$ cat config.mk
export PLATFORM = ihp-sg13g2
export DESIGN_NAME = reg_scoreboard
export DESIGN_NICKNAME = d
export VERILOG_FILES = /design/src/rtl/reg_scoreboard.sv
export SDC_FILE = /design/constraint.sdc
export NUM_CORES = 1
export LEC_CHECK = 0
export BUFFER_PORTS_ARGS = -buffer_cell sg13g2_buf_2
export CAP_MARGIN = 30
export CORE_MARGIN = 25
export CORE_UTILIZATION = 25
export DETAILED_ROUTE_END_ITERATION = 6
export GPL_ROUTABILITY_DRIVEN = 0
export HOLD_SLACK_MARGIN = 0.15
export MAX_ROUTING_LAYER = Metal4
export SYNTH_ARGS = -nofsm -noshare
export SYNTH_HDL_FRONTEND = slang
export SYNTH_SLANG_ARGS = --single-unit
$ cat constraint.sdc
create_clock -name clk -period 5.3 [get_ports clk]
set_input_delay 1.06 -clock clk [delete_from_list [all_inputs] [get_ports clk]]
set_output_delay 1.06 -clock clk [all_outputs]
set_load 0.1 [all_outputs]
$ cat src/rtl/reg_scoreboard.sv
// reg_scoreboard: per-register in-flight write tracker that stalls ID on RAW hazards or WAW count saturation
// Ports:
//   clk, rst_n                  clock and asynchronous active-low reset
//   issue_valid/writes/dest     instruction in ID and the register it will write
//   src1/src2, src1_use/src2_use  registers that instruction reads in ID
//   wb_valid, wb_dest           register-file write completing this cycle
//   flush_ex                    cancels the issue accepted on the previous edge
//   stall                       combinational hold of ID / bubble into ID/EX
//   busy_mask                   registered, bit i set while register i has pending writes
//   retire_err                  registered sticky flag: write-back with nothing pending
module reg_scoreboard #(
    parameter int NREG  = 32,
    parameter int AW    = 5,
    parameter int CNT_W = 2
) (
    input  logic            clk,
    input  logic            rst_n,
    input  logic            issue_valid,
    input  logic            issue_writes,
    input  logic [AW-1:0]   issue_dest,
    input  logic [AW-1:0]   src1,
    input  logic [AW-1:0]   src2,
    input  logic            src1_use,
    input  logic            src2_use,
    input  logic            wb_valid,
    input  logic [AW-1:0]   wb_dest,
    input  logic            flush_ex,
    output logic            stall,
    output logic [NREG-1:0] busy_mask,
    output logic            retire_err
);
    localparam logic [CNT_W-1:0] MAX = '1;
    logic [NREG-1:0][CNT_W-1:0] cnt, nxt;
    logic [NREG-1:0] busy_nxt, err_v;
    logic last_valid;
    logic [AW-1:0] last_dest;
    logic haz1, haz2, waw, acc;
    // a single pending write retiring this cycle is visible to ID via the first-half regfile write
    assign haz1 = src1_use && src1 != '0 && cnt[src1] != '0 &&
                  !(cnt[src1] == CNT_W'(1) && wb_valid && wb_dest == src1);
    assign haz2 = src2_use && src2 != '0 && cnt[src2] != '0 &&
                  !(cnt[src2] == CNT_W'(1) && wb_valid && wb_dest == src2);
    assign waw = issue_writes && issue_dest != '0 && cnt[issue_dest] == MAX;
    assign stall = issue_valid && (haz1 || haz2 || waw);
    assign acc = issue_valid && !stall && issue_writes && issue_dest != '0;
    genvar i;
    for (i = 0; i < NREG; i++) begin : g_reg
        logic inc, dec_wb, dec_fl;
        logic [CNT_W:0] up, dn, d;
        assign inc    = i != 0 && acc && issue_dest == AW'(i);
        assign dec_wb = i != 0 && wb_valid && wb_dest == AW'(i);
        assign dec_fl = i != 0 && flush_ex && last_valid && last_dest == AW'(i);
        // issue, write-back and flush fold into one clamped update
        assign up = {1'b0, cnt[i]} + {{CNT_W{1'b0}}, inc};
        assign dn = {{CNT_W{1'b0}}, dec_wb} + {{CNT_W{1'b0}}, dec_fl};
        assign d  = up > dn ? up - dn : '0;
        assign nxt[i] = d > {1'b0, MAX} ? MAX : d[CNT_W-1:0];
        assign busy_nxt[i] = nxt[i] != '0;
        assign err_v[i] = dec_wb && cnt[i] == '0 && !inc;
    end
    always_ff @(posedge clk or negedge rst_n) begin
        if (!rst_n) begin
            cnt        <= '0;
            busy_mask  <= '0;
            retire_err <= 1'b0;
            last_valid <= 1'b0;
            last_dest  <= '0;
        end else begin
            cnt        <= nxt;
            busy_mask  <= busy_nxt;
            retire_err <= retire_err || (|err_v);
            last_valid <= acc;
            last_dest  <= issue_dest;
        end
    end
endmodule

# Yosys cells after proc, flatten, opt, wreduce, memory -nomap -nowiden
# Index checks and enable logic that the tools add are counted.
[op_classes]
mux = 70
eq_ne = 98
shift = 0
n_mul = 0
add_sub_neg = 93
div = 0
n_lt_le_gt_ge = 67
reduce_logical = 278
bitwise_logic = 0
[ops]
columns = ["op", "n"]
rows = [
  ["5-bit equality test (second input constant)", 48],
  ["1-bit logical AND", 172],
  ["5-bit by 4-bit equality test with 1-bit output (second input constant)", 24],
  ["2-bit by 1-bit adder with 3-bit output", 31],
  ["3-bit by 2-bit > comparator with 1-bit output (second input constant)", 31],
  ["3-bit two-way mux", 31],
  ["3-bit by 2-bit > comparator with 1-bit output", 29],
  ["3-bit by 2-bit subtractor with 3-bit output", 29],
  ["2-bit two-way mux", 36],
  ["2-bit nonzero test", 34],
  ["1-bit by 1-bit adder with 2-bit output", 31],
  ["2-bit zero test", 31],
  ["5-bit by 3-bit equality test with 1-bit output (second input constant)", 12],
  ["1-bit zero test", 34],
  ["31-bit OR reduction", 1],
  ["2-bit binary-select mux with 5-bit select", 3],
  ["5-bit by 2-bit equality test with 1-bit output (second input constant)", 6],
  ["5-bit by 6-bit < comparator with 1-bit output (second input constant)", 3],
  ["5-bit by 1-bit equality test with 1-bit output (second input constant)", 3],
  ["5-bit nonzero test", 3],
  ["5-bit equality test", 2],
  ["3-bit > comparator", 2],
  ["3-bit subtractor", 2],
  ["2-bit by 1-bit equality test with 1-bit output (second input constant)", 2],
  ["other kinds (4)", 6],
]
[totals]
latch_bits = 0
input_bits = 28
memories = 0
wordCells = 642
romBits = 0
out_inout_bits = 34
ramBits = 0
regBits = 103

# Depth between registers and ports, before layout
# Gate-level depths: netlist of run 1.
[depth]
word_depth = 21
depth_mapped = 15
mapped_depth_nobuf = 10

# Least setup slack after synthesis of run 1
# OpenSTA, ideal clock, no wires.
[synth_timing]
path_kind = "input to output"
from = "input port src2[1]"
to = "output port stall"
arrival_ns = 2.357
path_slack_ns = 1.883
stages = 9
required_ns = 4.240
path_cell_list = "buf_16 > buf_2 > and2_1 > mux4_1 > o21ai_1 > a221oi_1 > nand2_2 > nand3_1 > and2_1"
[synth_between]
elab_chain_cells = 10
word_cells_on_any_way = 15
classes_between = "2 x eq/ne; 2 x mux; 11 x reduce/logical"
[synth_rtl]
columns = ["element", "line_no", "text"]
rows = [
  ["start, declared", "22", "input logic [AW-1:0] src2,"],
  ["2-bit binary-select mux with 5-bit select", "41, 42", ""],
  ["2-bit two-way mux (not written as such)", "41, 42", ""],
  ["2-bit by 1-bit equality test with 1-bit output", "42", "!(cnt[src2] == CNT_W'(1) && wb_valid && wb_dest == src2);"],
  ["1-bit logical AND (2 in series)", "42", ""],
  ["1-bit zero test", "42", ""],
  ["1-bit logical AND (*)", "41", "assign haz2 = src2_use && src2 != '0 && cnt[src2] != '0 &&"],
  ["1-bit logical OR (*) (2 in series)", "44", "assign stall = issue_valid && (haz1 || haz2 || waw);"],
  ["1-bit logical AND (*)", "44", ""],
  ["end, declared", "28", "output logic stall,"],
]
# Mark *: on every way between the ends. The rest lies on a longest branch, timed or not. The select of a mux whose other input is x is not followed.

# Worst setup path in the final report of run 1
# Same ends and word-level chain as after synthesis.

==> impl_metrics.env, run 1 <==
export IMPL_cts_htree_levels=4
export IMPL_post_synth_top_area_cell="sg13g2_dfrbpq_1"
export IMPL_final_hold_violation_count=0
export IMPL_timing_critical_path_required_ns=4.24
export IMPL_insertedDiodeCount=0
export IMPL_yosysUniqueCellTypes=39
export IMPL_drt_iter0_markers=1068
export IMPL_syn_mean_instance_area_sq_um=13.52
export IMPL_synthXorXnorAreaFrac_pct=5.252
export IMPL_die_area_sq_mm=0.1012
export IMPL_grt_pass1_vias=9312
export IMPL_metal3RoutedLength_mm=21.59
export IMPL_finalNetCount=1374
export IMPL_final_routed_wire_length_divided_by_cell_count_microns=35.68
export IMPL_setup_crit_start_kind="primary input"
export IMPL_placedInstanceArea_sq_mm=0.01751
export IMPL_drive_gt1_share_pct=7.375
export IMPL_synth_warnings=1
export IMPL_final_setup_tns_ns=0
export IMPL_design_area_sq_mm=0.01832
export IMPL_cts_clk_slew_worst_paths_ns=0.03
export IMPL_grt_ovfl_total=0
export IMPL_routed_via_count=9975
export IMPL_total_power_per_unit_cell_area_mw_per_mm2=168.5
export IMPL_drv_fanout=1
export IMPL_worst_skew_pair_late_latency_ns=0.31
export IMPL_worstMarginPinSlew_ns=0.5307
export IMPL_routedLengthmetal2_mm=22.39
export IMPL_cells_traversed_along_the_worst_timing_path="buf_2, buf_1, buf_1, mux4_1, mux2_1, a21o_1, or4_1, nand2_2, nand3_1, and2_1, buf_2"
export IMPL_worstSetupEndpointType="output port"
export IMPL_top_level_ports=62
export IMPL_core_footprint_sq_mm=0.07074
export IMPL_vias_per_cell=7.356
export IMPL_max_cap_violations=0
export IMPL_fp_dieH_microns=318.1
export IMPL_number_of_hold_repair_buffers_added_at_the_cts_stage=0
export IMPL_outcome="finished, violations left"
export IMPL_cts_tree="built"
export IMPL_worstPathArrival_ns=3.15
export IMPL_synthesis_area_sq_mm=0.01797
export IMPL_post_cts_setup_buffer_count=0
export IMPL_synth_top_area_share_pct=27.27
export IMPL_tritoncts_num_buffers=17
export IMPL_synth_cells_most_frequent="sg13g2_nor2_1 (134), sg13g2_nand2_1 (118), sg13g2_o21ai_1 (116)"
export IMPL_cts_sink_count=100
export IMPL_min_path_type="flop to flop"
export IMPL_critical_path_max_stage_delay_ns=0.30
export IMPL_post_cts_resized=0
export IMPL_final_fill_count=4879
export IMPL_detailedRoute_firstPassIterationCount=5
export IMPL_ys_seq_elements=100
export IMPL_critical_path_max_fanout=8
export IMPL_clk_path_buf_depth=2
export IMPL_tapCellCount=0
export IMPL_setup_violations=0
export IMPL_place_port_buffers=60
export IMPL_max_clock_freq_ghz=0.2373
export IMPL_worst_path_buf_inv=4
export IMPL_worst_slew_slack_as_a_fraction_of_its_limit_pct=78.83
export IMPL_synth_most_common_cell="sg13g2_nor2_1"
export IMPL_final_period_minus_worst_setup_slack_ns=4.213
export IMPL_place_detailed_hpwl_mm=39.90
export IMPL_crit_slowest_cell="sg13g2_mux4_1"
export IMPL_main_combinational_cell_family_by_area_after_synthesis="simple AND/OR/NAND/NOR gates"
export IMPL_antenna_left=0
export IMPL_area_growth_pct=1.989
export IMPL_critPathTopFamily="simple AND/OR/NAND/NOR gates"
export IMPL_routed_wl_mm=48.39
export IMPL_post_synth_mux_area_share_pct=10.25
export IMPL_failed_checks="fanout limit"
export IMPL_rsz0062_at_grt="false"
export IMPL_critical_setup_path_kind="primary input to output port"
export IMPL_die_width_microns=318.1
export IMPL_grt_antenna_before_repair=0
export IMPL_detail_route_drc_violations=0
export IMPL_master_cell_of_the_clock_root_buffer="sg13g2_buf_8"
export IMPL_grtUsageTotal_pct=8.425
export IMPL_synthFlopType="sg13g2_dfrbpq_1"
export IMPL_peakVddDrop_mv=3.377
export IMPL_num_rows=70
export IMPL_route_top_layer_used="Metal4"
export IMPL_synth_compound_area_share_pct=15.98
export IMPL_seq_area_frac_synth_pct=27.27
export IMPL_grt_first_pass_wirelength_mm=70.77
export IMPL_power_leakage_nw=3348
export IMPL_grt_start_max_net_pins=17
export IMPL_synthesis_nets=1357
export IMPL_synthCells=1329
export IMPL_post_synth_main_area_contributors="sg13g2_dfrbpq_1 (27%), sg13g2_mux4_1 (7.4%), sg13g2_o21ai_1 (5.9%)"
export IMPL_initial_core_util_pct=25.40
export IMPL_synth_simple_gate_area_share_pct=30.48
export IMPL_wl_metal4_mm=4.404
export IMPL_finalMaxSlewViolations=0
export IMPL_clock_skew_ns=0.006250
export IMPL_final_period_utilization_pct=79.49
## flip-flops by register name (all words and copies together), names as in the netlist
| signal | flops |
|---|---|
| cnt | 62 |
| busy_mask | 31 |
| last_dest | 5 |
| last_valid | 1 |
| retire_err | 1 |
## stage by stage
| step | util [%] | worst slack [ns] | power, mW | std cells | hold slack (ns) |
|---|---|---|---|---|---|
| after floorplan | - | 1.883 | 2.153 | 1329 | 0.3391 |
| after global placement | 24.75 | 1.204 | 2.361 | 1327 | 0.3394 |
| after detailed placement | 24.75 | 1.149 | 2.377 | 1327 | 0.3399 |
| after CTS | 25.90 | 1.141 | 3.098 | 1356 | 0.3482 |
| after global routing | 25.90 | 1.028 | 3.220 | 1356 | 0.3909 |
| final | 25.90 | 1.087 | 3.087 | 1356 | 0.3498 |
## worst reg2reg max path, stage by stage (launching register included)
cell	delay, ns
sg13g2_dfrbpq_1	0.22
sg13g2_buf_1	0.16
sg13g2_mux2_1	0.15
sg13g2_mux4_1	0.22
sg13g2_nor3_2	0.10
sg13g2_a21oi_1	0.09
sg13g2_nand4_1	0.13
sg13g2_buf_1	0.18
sg13g2_nand3_1	0.32
sg13g2_nor3_1	0.45
sg13g2_buf_1	0.23
sg13g2_xor2_1	0.14
sg13g2_o21ai_1	0.08
sg13g2_o21ai_1	0.09
## kinds of logic after synthesis
kind of cell / count (synthesis)
simple gates: 615
compound gates: 279
buf+inv: 206
flops: 100
xor+xnor: 65
mux: 63
other cells: 1
## worst paths after layout
check,from,endpoint,slack [ns],depth (start not counted)
max,src2[1],stall,1.09,11
min,cnt[58]$_DFF_PN0_,busy_mask[29]$_DFF_PN0_,0.35,2
max reg2reg,cnt[29]$_DFF_PN0_,cnt[2]$_DFF_PN0_,2.62,13
min reg2reg,cnt[58]$_DFF_PN0_,busy_mask[29]$_DFF_PN0_,0.35,2
max in group asynchronous,rst_n,cnt[48]$_DFF_PN0_,3.21,5
min in group asynchronous,rst_n,cnt[41]$_DFF_PN0_,0.99,1
## metal layers
metal / vias up / track usage [%]
Metal1: 4735 / -
Metal2: 4632 / 14.83
Metal3: 608 / 9.725
Metal4: 0 / 0.3820
Metal5: - / -
## final cells by class
cell class	count	area, sq um	share of cell area (%)
Clock buffer	17	749.3	4.090
Clock inverter	12	65.32	0.3565
Inverter	66	359.3	1.961
Multi-Input combinational cell	1022	11130	60.76
Sequential cell	100	4899	26.74
Tie cell	1	7.258	0.03961
Timing Repair Buffer	138	1110	6.060
## where the power goes
group | switching (mW) | total (mW) | internal [mW]
clock | 0.246 | 0.708 | 0.459
sequential | 0.179 | 1.45 | 1.27
combinational | 0.604 | 0.929 | 0.325
total | 1.03 | 3.09 | 2.05
## cells in the final DEF (no fill, tap or decap), types with 27 or more instances in the layout
cell             instances
sg13g2_nand2_1         118
sg13g2_nand3_1          44
sg13g2_dfrbpq_1        100
sg13g2_and2_1           53
sg13g2_o21ai_1         116
sg13g2_mux4_1           35
sg13g2_xnor2_1          41
sg13g2_nor2b_1          27
sg13g2_a21o_1           36
sg13g2_nor2_1          134
sg13g2_buf_1            78
sg13g2_a221oi_1         32
sg13g2_buf_2            60
sg13g2_nor3_1           62
sg13g2_or2_1            34
sg13g2_nand2b_1         39
sg13g2_mux2_1           28
sg13g2_a21oi_1          77
sg13g2_inv_1            78
(Power assumes the default switching activity.)
==> run 2, diff against run 1 <==
- ABC_AREA: unset -> 1
- clock period: 5.3 -> 3.6 ns (I/O delays scaled with it)
==> run 2 against run 1 <==
The flow still finishes with violations (fanout limit). Via count down 6.3%. Flip-flop and latch count unchanged. Core utilization is 0.89 points higher. Synthesized cell count grew 1.7%. Clock skew increased by 0.017 ns. Non-clock buffer count down 14. Power grew 43%. Combinational power is 47% higher. Clock power grew 45%. Register-to-register slack worse by 1.3 ns. Sequential share of layout area grew 1.6 points. Largest power group unchanged. Highest routed layer unchanged.
==> impl_metrics.env, run 2 <==
export IMPL_grt_antenna_before_repair=0
export IMPL_crit_top_cell="sg13g2_nand2_2"
export IMPL_finalNetCount=1480
export IMPL_ys_seq_elements=100
export IMPL_wl_metal4_mm=3.662
export IMPL_pwr_share_seq_pct=45.9
export IMPL_tritoncts_num_buffers=17
export IMPL_metal3RoutedLength_mm=19.52
export IMPL_worst_skew_pair_late_latency_ns=0.32
export IMPL_pwr_share_comb_pct=30.9
export IMPL_drv_fanout=1
export IMPL_insertedDiodeCount=0
export IMPL_area_growth_pct=6.206
export IMPL_total_power_per_unit_cell_area_mw_per_mm2=256.3
export IMPL_cts_htree_levels=4
export IMPL_final_hold_violation_count=0
export IMPL_yosysUniqueCellTypes=30
export IMPL_peakVddDrop_mv=5.891
export IMPL_top_level_ports=62
export IMPL_most_common_layout_cells="sg13g2_nand2_1 (211), sg13g2_nor2_1 (185), sg13g2_nand3_1 (177)"
export IMPL_setup_crit_start_kind="primary input"
export IMPL_utilization_pct=26.80
export IMPL_grt_ovfl_total=0
export IMPL_finalMaxSlewViolations=0
export IMPL_synthesis_nets=1379
export IMPL_failed_checks="fanout limit"
export IMPL_cts_clk_slew_worst_paths_ns=0.03
export IMPL_num_rows=67
export IMPL_power_switching_fraction_pct=34.57
export IMPL_p_int_mw=2.892
export IMPL_number_of_hold_repair_buffers_added_at_the_cts_stage=0
export IMPL_grt_first_pass_wirelength_mm=65.30
export IMPL_detail_route_drc_violations=0
export IMPL_vias_per_cell=6.392
export IMPL_post_synth_top_area_cell="sg13g2_dfrbpq_1"
export IMPL_final_setup_tns_ns=0
export IMPL_detailedRoute_firstPassIterationCount=5
export IMPL_worstSetupEndpointType="output port"
export IMPL_synthesis_area_sq_mm=0.01626
export IMPL_critical_path_max_fanout=7
export IMPL_die_width_microns=305.0
export IMPL_critical_path_max_stage_delay_ns=0.27
export IMPL_grt_start_max_net_pins=17
export IMPL_drive_gt1_share_pct=17.44
export IMPL_initial_core_util_pct=25.23
export IMPL_die_area_sq_mm=0.09302
export IMPL_antenna_left=0
export IMPL_post_synth_main_area_contributors="sg13g2_dfrbpq_1 (30%), sg13g2_nand3_1 (9.9%), sg13g2_nand2_1 (9.4%)"
export IMPL_clk_path_buf_depth=2
export IMPL_drt_iter0_markers=694
export IMPL_power_leakage_nw=3004
export IMPL_worstMarginPinSlew_ns=0.4047
export IMPL_synth_top_area_share_pct=30.14
export IMPL_seq_area_frac_synth_pct=30.14
export IMPL_cts_sink_count=100
export IMPL_syn_mean_instance_area_sq_um=12.03
export IMPL_synth_cells_most_frequent="sg13g2_nand2_1 (211), sg13g2_nor2_1 (185), sg13g2_nand3_1 (177)"
export IMPL_max_clock_freq_ghz=0.3160
export IMPL_routed_wl_mm=43.97
export IMPL_final_period_minus_worst_setup_slack_ns=3.165
export IMPL_core_footprint_sq_mm=0.06443
export IMPL_crit_slowest_cell="sg13g2_buf_1"
export IMPL_fp_dieH_microns=305.0
export IMPL_critical_setup_path_kind="primary input to output port"
export IMPL_master_cell_of_the_clock_root_buffer="sg13g2_buf_8"
export IMPL_final_fill_count=4522
export IMPL_timing_critical_path_required_ns=2.88
export IMPL_setup_violations=0
export IMPL_routedLengthmetal2_mm=20.79
export IMPL_cells_traversed_along_the_worst_timing_path="buf_2, nand2_2, inv_4, buf_1, nand2_2, nand2_2, nor2_1, nor2_1, nor2_2, nand2_2, nand2_2, nand2_2, nand3_1, nand2_2, nor2_1, nor2b_1, buf_2"
export IMPL_worstPathArrival_ns=2.45
export IMPL_synthFlopType="sg13g2_dfrbpq_1"
export IMPL_max_cap_violations=0
export IMPL_power_switching_mw=1.529
export IMPL_place_port_buffers=60
export IMPL_timing_reg2reg_worst_path_depth=14
export IMPL_grtUsageTotal_pct=8.551
export IMPL_clock_skew_ns=0.02336
export IMPL_routed_via_count=9345
export IMPL_worst_slew_slack_as_a_fraction_of_its_limit_pct=83.86
export IMPL_most_common_cell_after_layout_fill_and_taps_aside="sg13g2_nand2_1"
export IMPL_synthCells=1351
export IMPL_tapCellCount=0
export IMPL_outcome="finished, violations left"
export IMPL_final_routed_wire_length_divided_by_cell_count_microns=30.07
export IMPL_min_path_type="flop to flop"
export IMPL_rsz0062_at_grt="false"
export IMPL_cts_tree="built"
export IMPL_largest_register="cnt"
export IMPL_post_cts_resized=0
export IMPL_power_frac_clock_pct=23.2
export IMPL_post_cts_setup_buffer_count=0
export IMPL_grt_pass1_vias=9001
export IMPL_final_period_utilization_pct=87.92
export IMPL_synth_warnings=1
export IMPL_synth_most_common_cell="sg13g2_nand2_1"
export IMPL_whs_path_depth=3
export IMPL_largest_reg_flops=62
export IMPL_reg_largest_list="cnt (62), busy_mask (31), last_dest (5)"
export IMPL_place_detailed_hpwl_mm=36.49
[run 2: metal layers]
metal,share of wire [%],global-route usage [%]
Metal5,0,-
Metal4,8.3,0.4300
Metal3,44,9.832
Metal2,47,15.06
[run 2: critical path: cells and delay by family]
kind	cells	cell delay, ns
AND/OR/NAND/NOR	13	0.96
buffers and inverters	4	0.74
[run 2: path summary, 6_finish.rpt]
kind	startpoint	to	slack, ns
worst min register to register	cnt[36]$_DFF_PN0_	cnt[37]$_DFF_PN0_	0.43
worst max-delay path	issue_dest[0]	stall	0.43
worst min-delay path	cnt[36]$_DFF_PN0_	cnt[37]$_DFF_PN0_	0.43
max in group asynchronous	rst_n	retire_err$_DFF_PN0_	2.14
worst max register to register	cnt[37]$_DFF_PN0_	cnt[14]$_DFF_PN0_	1.31
min in group asynchronous	rst_n	busy_mask[18]$_DFF_PN0_	0.70
[run 2: cells by family (layout without fill, tap and decap cells)]
logic type	after synthesis	after routing	share of synthesized area, %
simple gates	819	819	43.24
compound gates	176	176	11.61
other cells	1	1	0.04465
flops	100	100	30.14
buf+inv	209	320	10.86
xor+xnor	46	46	4.108
[run 2: final cells by class]
| cell class | count | area (sq um) | share of cell area [%] |
|---|---|---|---|
| clock buffer | 17 | 749.3 | 4.341 |
| clock inverter | 12 | 65.32 | 0.3784 |
| inverter | 167 | 950.7 | 5.507 |
| multi-input combinational | 1041 | 9584 | 55.51 |
| sequential | 100 | 4899 | 28.38 |
| tie | 1 | 7.258 | 0.04204 |
| timing repair buffer | 124 | 1009 | 5.843 |
[run 2: power by group through the flow]
stage	combinational [mW]	sequential (mW)	clock, mW
6_report	1.37	2.03	1.03
5_1_grt	1.48	2.05	1.10
4_1_cts	1.38	2.03	1.05
3_5_place_dp	1.37	2.04	0
3_3_place_gp	1.36	2.05	0
2_1_floorplan	0.609	2.43	0
[run 2: through the flow]
step | instance area [sq um] | worst slack, ns | std cells | hold WS (ns) | power [mW]
2_1_floorplan | 16260 | 0.7379 | 1351 | 0.3988 | 3.041
5_1_grt | 17260 | 0.3160 | 1462 | 0.4787 | 4.631
3_3_place_gp | 16450 | 0.4667 | 1433 | 0.4232 | 3.402
3_5_place_dp | 16450 | 0.4310 | 1433 | 0.4275 | 3.415
6_report | 17260 | 0.4350 | 1462 | 0.4338 | 4.424
4_1_cts | 17260 | 0.4839 | 1462 | 0.4266 | 4.456
==> run 3, diff against run 2 <==
==> constraint.sdc (replaced) <==
create_clock -name clk -period 3.6 [get_ports clk]
set_input_delay 0.72 -clock clk [delete_from_list [all_inputs] [get_ports clk]]
set_output_delay 0.72 -clock clk [all_outputs]
set_load 0.01 [all_outputs]
==> run 3 against run 2 <==
The flow still finishes with violations (fanout limit). Largest power group unchanged. Worst setup slack improved by 0.16 ns. Wire length increased by 0.24%. Clock-buffer cell count unchanged.
==> impl_metrics.env, run 3 (same netlist as run 2, synthesis figures left out) <==
export IMPL_r2r_start="cnt[21]$_DFF_PN0_"
export IMPL_die_area_sq_mm=0.09302
export IMPL_post_cts_resized=0
export IMPL_number_of_hold_repair_buffers_added_at_the_cts_stage=0
export IMPL_final_period_utilization_pct=83.53
export IMPL_design_area_sq_mm=0.01726
export IMPL_regToRegEndpoint="retire_err$_DFF_PN0_"
export IMPL_cts_sink_count=100
export IMPL_worstPathArrival_ns=3.20
export IMPL_grt_start_max_net_pins=17
export IMPL_most_common_cell_after_layout_fill_and_taps_aside="sg13g2_nand2_1"
export IMPL_setup_violations=0
export IMPL_num_rows=67
export IMPL_rsz0062_at_grt="false"
export IMPL_final_fill_count=4560
export IMPL_critical_setup_path_kind="primary input to flop"
export IMPL_setup_crit_start_kind="primary input"
export IMPL_whs_path_depth=3
export IMPL_tritoncts_num_buffers=17
export IMPL_grt_ovfl_total=0
export IMPL_worstMarginPinSlew_ns=0.3952
export IMPL_grtUsageTotal_pct=8.544
export IMPL_final_period_minus_worst_setup_slack_ns=3.007
export IMPL_min_path_type="flop to flop"
export IMPL_finalNetCount=1476
export IMPL_dp_cells=1429
export IMPL_cts_htree_levels=4
export IMPL_antenna_left=0
export IMPL_grt_pass1_vias=9001
export IMPL_place_port_buffers=60
export IMPL_finalMaxSlewViolations=0
export IMPL_largest_reg_flops=62
export IMPL_peakVddDrop_mv=3.213
export IMPL_cts_tree="built"
export IMPL_area_growth_pct=6.162
export IMPL_drive_gt1_share_pct=17.76
export IMPL_timing_critical_path_required_ns=3.79
export IMPL_post_layout_nonfiller_instances=1458
export IMPL_detail_route_drc_violations=0
export IMPL_post_cts_setup_buffer_count=0
export IMPL_grt_antenna_before_repair=0
export IMPL_detailedRoute_firstPassIterationCount=4
export IMPL_clk_path_buf_depth=2
export IMPL_tapCellCount=0
export IMPL_final_routed_wire_length_divided_by_cell_count_microns=30.23
export IMPL_initial_core_util_pct=25.23
export IMPL_hold_path_startpoint="cnt[36]$_DFF_PN0_"
export IMPL_worstSetupEndpointType="flop"
export IMPL_vias_per_cell=6.319
export IMPL_place_ws_ns=0.4246
export IMPL_max_clock_freq_ghz=0.3326
export IMPL_core_footprint_sq_mm=0.06443
export IMPL_reg_largest_list="cnt (62), busy_mask (31), last_dest (5)"
export IMPL_placedInstanceArea_sq_mm=0.01644
export IMPL_fp_dieH_microns=305.0
export IMPL_r2r_slack_ns=1.22
export IMPL_power_leakage_nw=2995
export IMPL_failed_checks="fanout limit"
export IMPL_worst_skew_pair_late_latency_ns=0.31
export IMPL_drt_iter0_markers=738
export IMPL_most_common_layout_cells="sg13g2_nand2_1 (211), sg13g2_nor2_1 (185), sg13g2_nand3_1 (177)"
export IMPL_clock_skew_ns=0.004696
export IMPL_drv_fanout=1
export IMPL_place_detailed_hpwl_mm=36.54
export IMPL_outcome="finished, violations left"
export IMPL_max_cap_violations=0
export IMPL_top_level_ports=62
export IMPL_timing_reg2reg_worst_path_depth=19
export IMPL_final_setup_tns_ns=0
export IMPL_insertedDiodeCount=0
export IMPL_hold_path_end="cnt[37]$_DFF_PN0_"
export IMPL_largest_register="cnt"
export IMPL_master_cell_of_the_clock_root_buffer="sg13g2_buf_8"
export IMPL_total_power_per_unit_cell_area_mw_per_mm2=231.7
export IMPL_worst_slew_slack_as_a_fraction_of_its_limit_pct=84.24
export IMPL_final_hold_violation_count=0
export IMPL_grt_first_pass_wirelength_mm=65.02
export IMPL_critical_path_max_fanout=8
export IMPL_cts_clk_slew_worst_paths_ns=0.03
export IMPL_routed_via_count=9213
export IMPL_worst_slack_ns=0.5931
export IMPL_die_width_microns=305.0
export IMPL_routed_wl_mm=44.07
run 3: cell count changes in the layout (fill, tap and decap cells not counted), sizes merged:
cell  delta
buf      -4
run 3: power breakdown:
group          total, mW  internal, mW  switching [mW]
logic              0.930         0.331           0.599
registers           2.04          1.88           0.157
clock network       1.03         0.676           0.352
total               4.00          2.89            1.11
run 3: per-layer routing:
metal | track usage [%] | wire, microns | up-vias
Metal2 | 15.05 | 20880 | 4205
Metal1 | - | - | 4581
Metal4 | 0.6222 | 3877 | 0
Metal3 | 9.665 | 19310 | 427
Metal5 | - | 0 | -
run 3: layout make-up:
class | instances | area, sq um | area share [%]
multi-input cells | 1041 | 9584 | 55.54
flip-flops and latches | 100 | 4899 | 28.39
repair buffers | 120 | 1002 | 5.804
inverters | 167 | 950.7 | 5.509
clock buffers | 17 | 749.3 | 4.342
clock inverters | 12 | 65.32 | 0.3785
tie cells | 1 | 7.258 | 0.04206
run 3: worst max-delay path by stage:
stage	startpoint	endpoint	slack, ns	depth (start not counted)
CTS	src1[0]	stall	0.67	15
floorplan	issue_dest[0]	stall	1.26	15
global placement	src1[0]	retire_err$_DFF_PN0_	0.49	21
finish	src1[0]	retire_err$_DFF_PN0_	0.59	21
global route	src1[0]	retire_err$_DFF_PN0_	0.50	21
detailed placement	src1[0]	retire_err$_DFF_PN0_	0.42	21
run 3: worst max-delay path, stage by stage:
cell	delay, ns
sg13g2_buf_2	0.10
sg13g2_buf_1	0.22
sg13g2_buf_1	0.26
sg13g2_a21oi_1	0.12
sg13g2_o21ai_1	0.05
sg13g2_nand2_1	0.10
sg13g2_nand2_1	0.05
sg13g2_nand2_1	0.05
sg13g2_nor2_1	0.07
sg13g2_nand2_1	0.06
sg13g2_nand3_1	0.06
sg13g2_nand2_2	0.06
sg13g2_nor3_2	0.23
sg13g2_buf_1	0.28
sg13g2_nand3_1	0.18
sg13g2_nand3_1	0.13
sg13g2_nand2_1	0.12
sg13g2_nor2_1	0.14
sg13g2_nand2_1	0.08
sg13g2_nor2_1	0.07
sg13g2_nand2_1	0.05
run 3: stage by stage:
stage	hold WS (ns)	utilization [%]	power, mW
2_1_floorplan	0.3988	-	2.614
3_3_place_gp	0.4234	25.52	2.968
3_5_place_dp	0.4344	25.52	2.981
4_1_cts	0.4432	26.78	4.026
5_1_grt	0.4710	26.78	4.194
6_report	0.4426	26.78	3.998
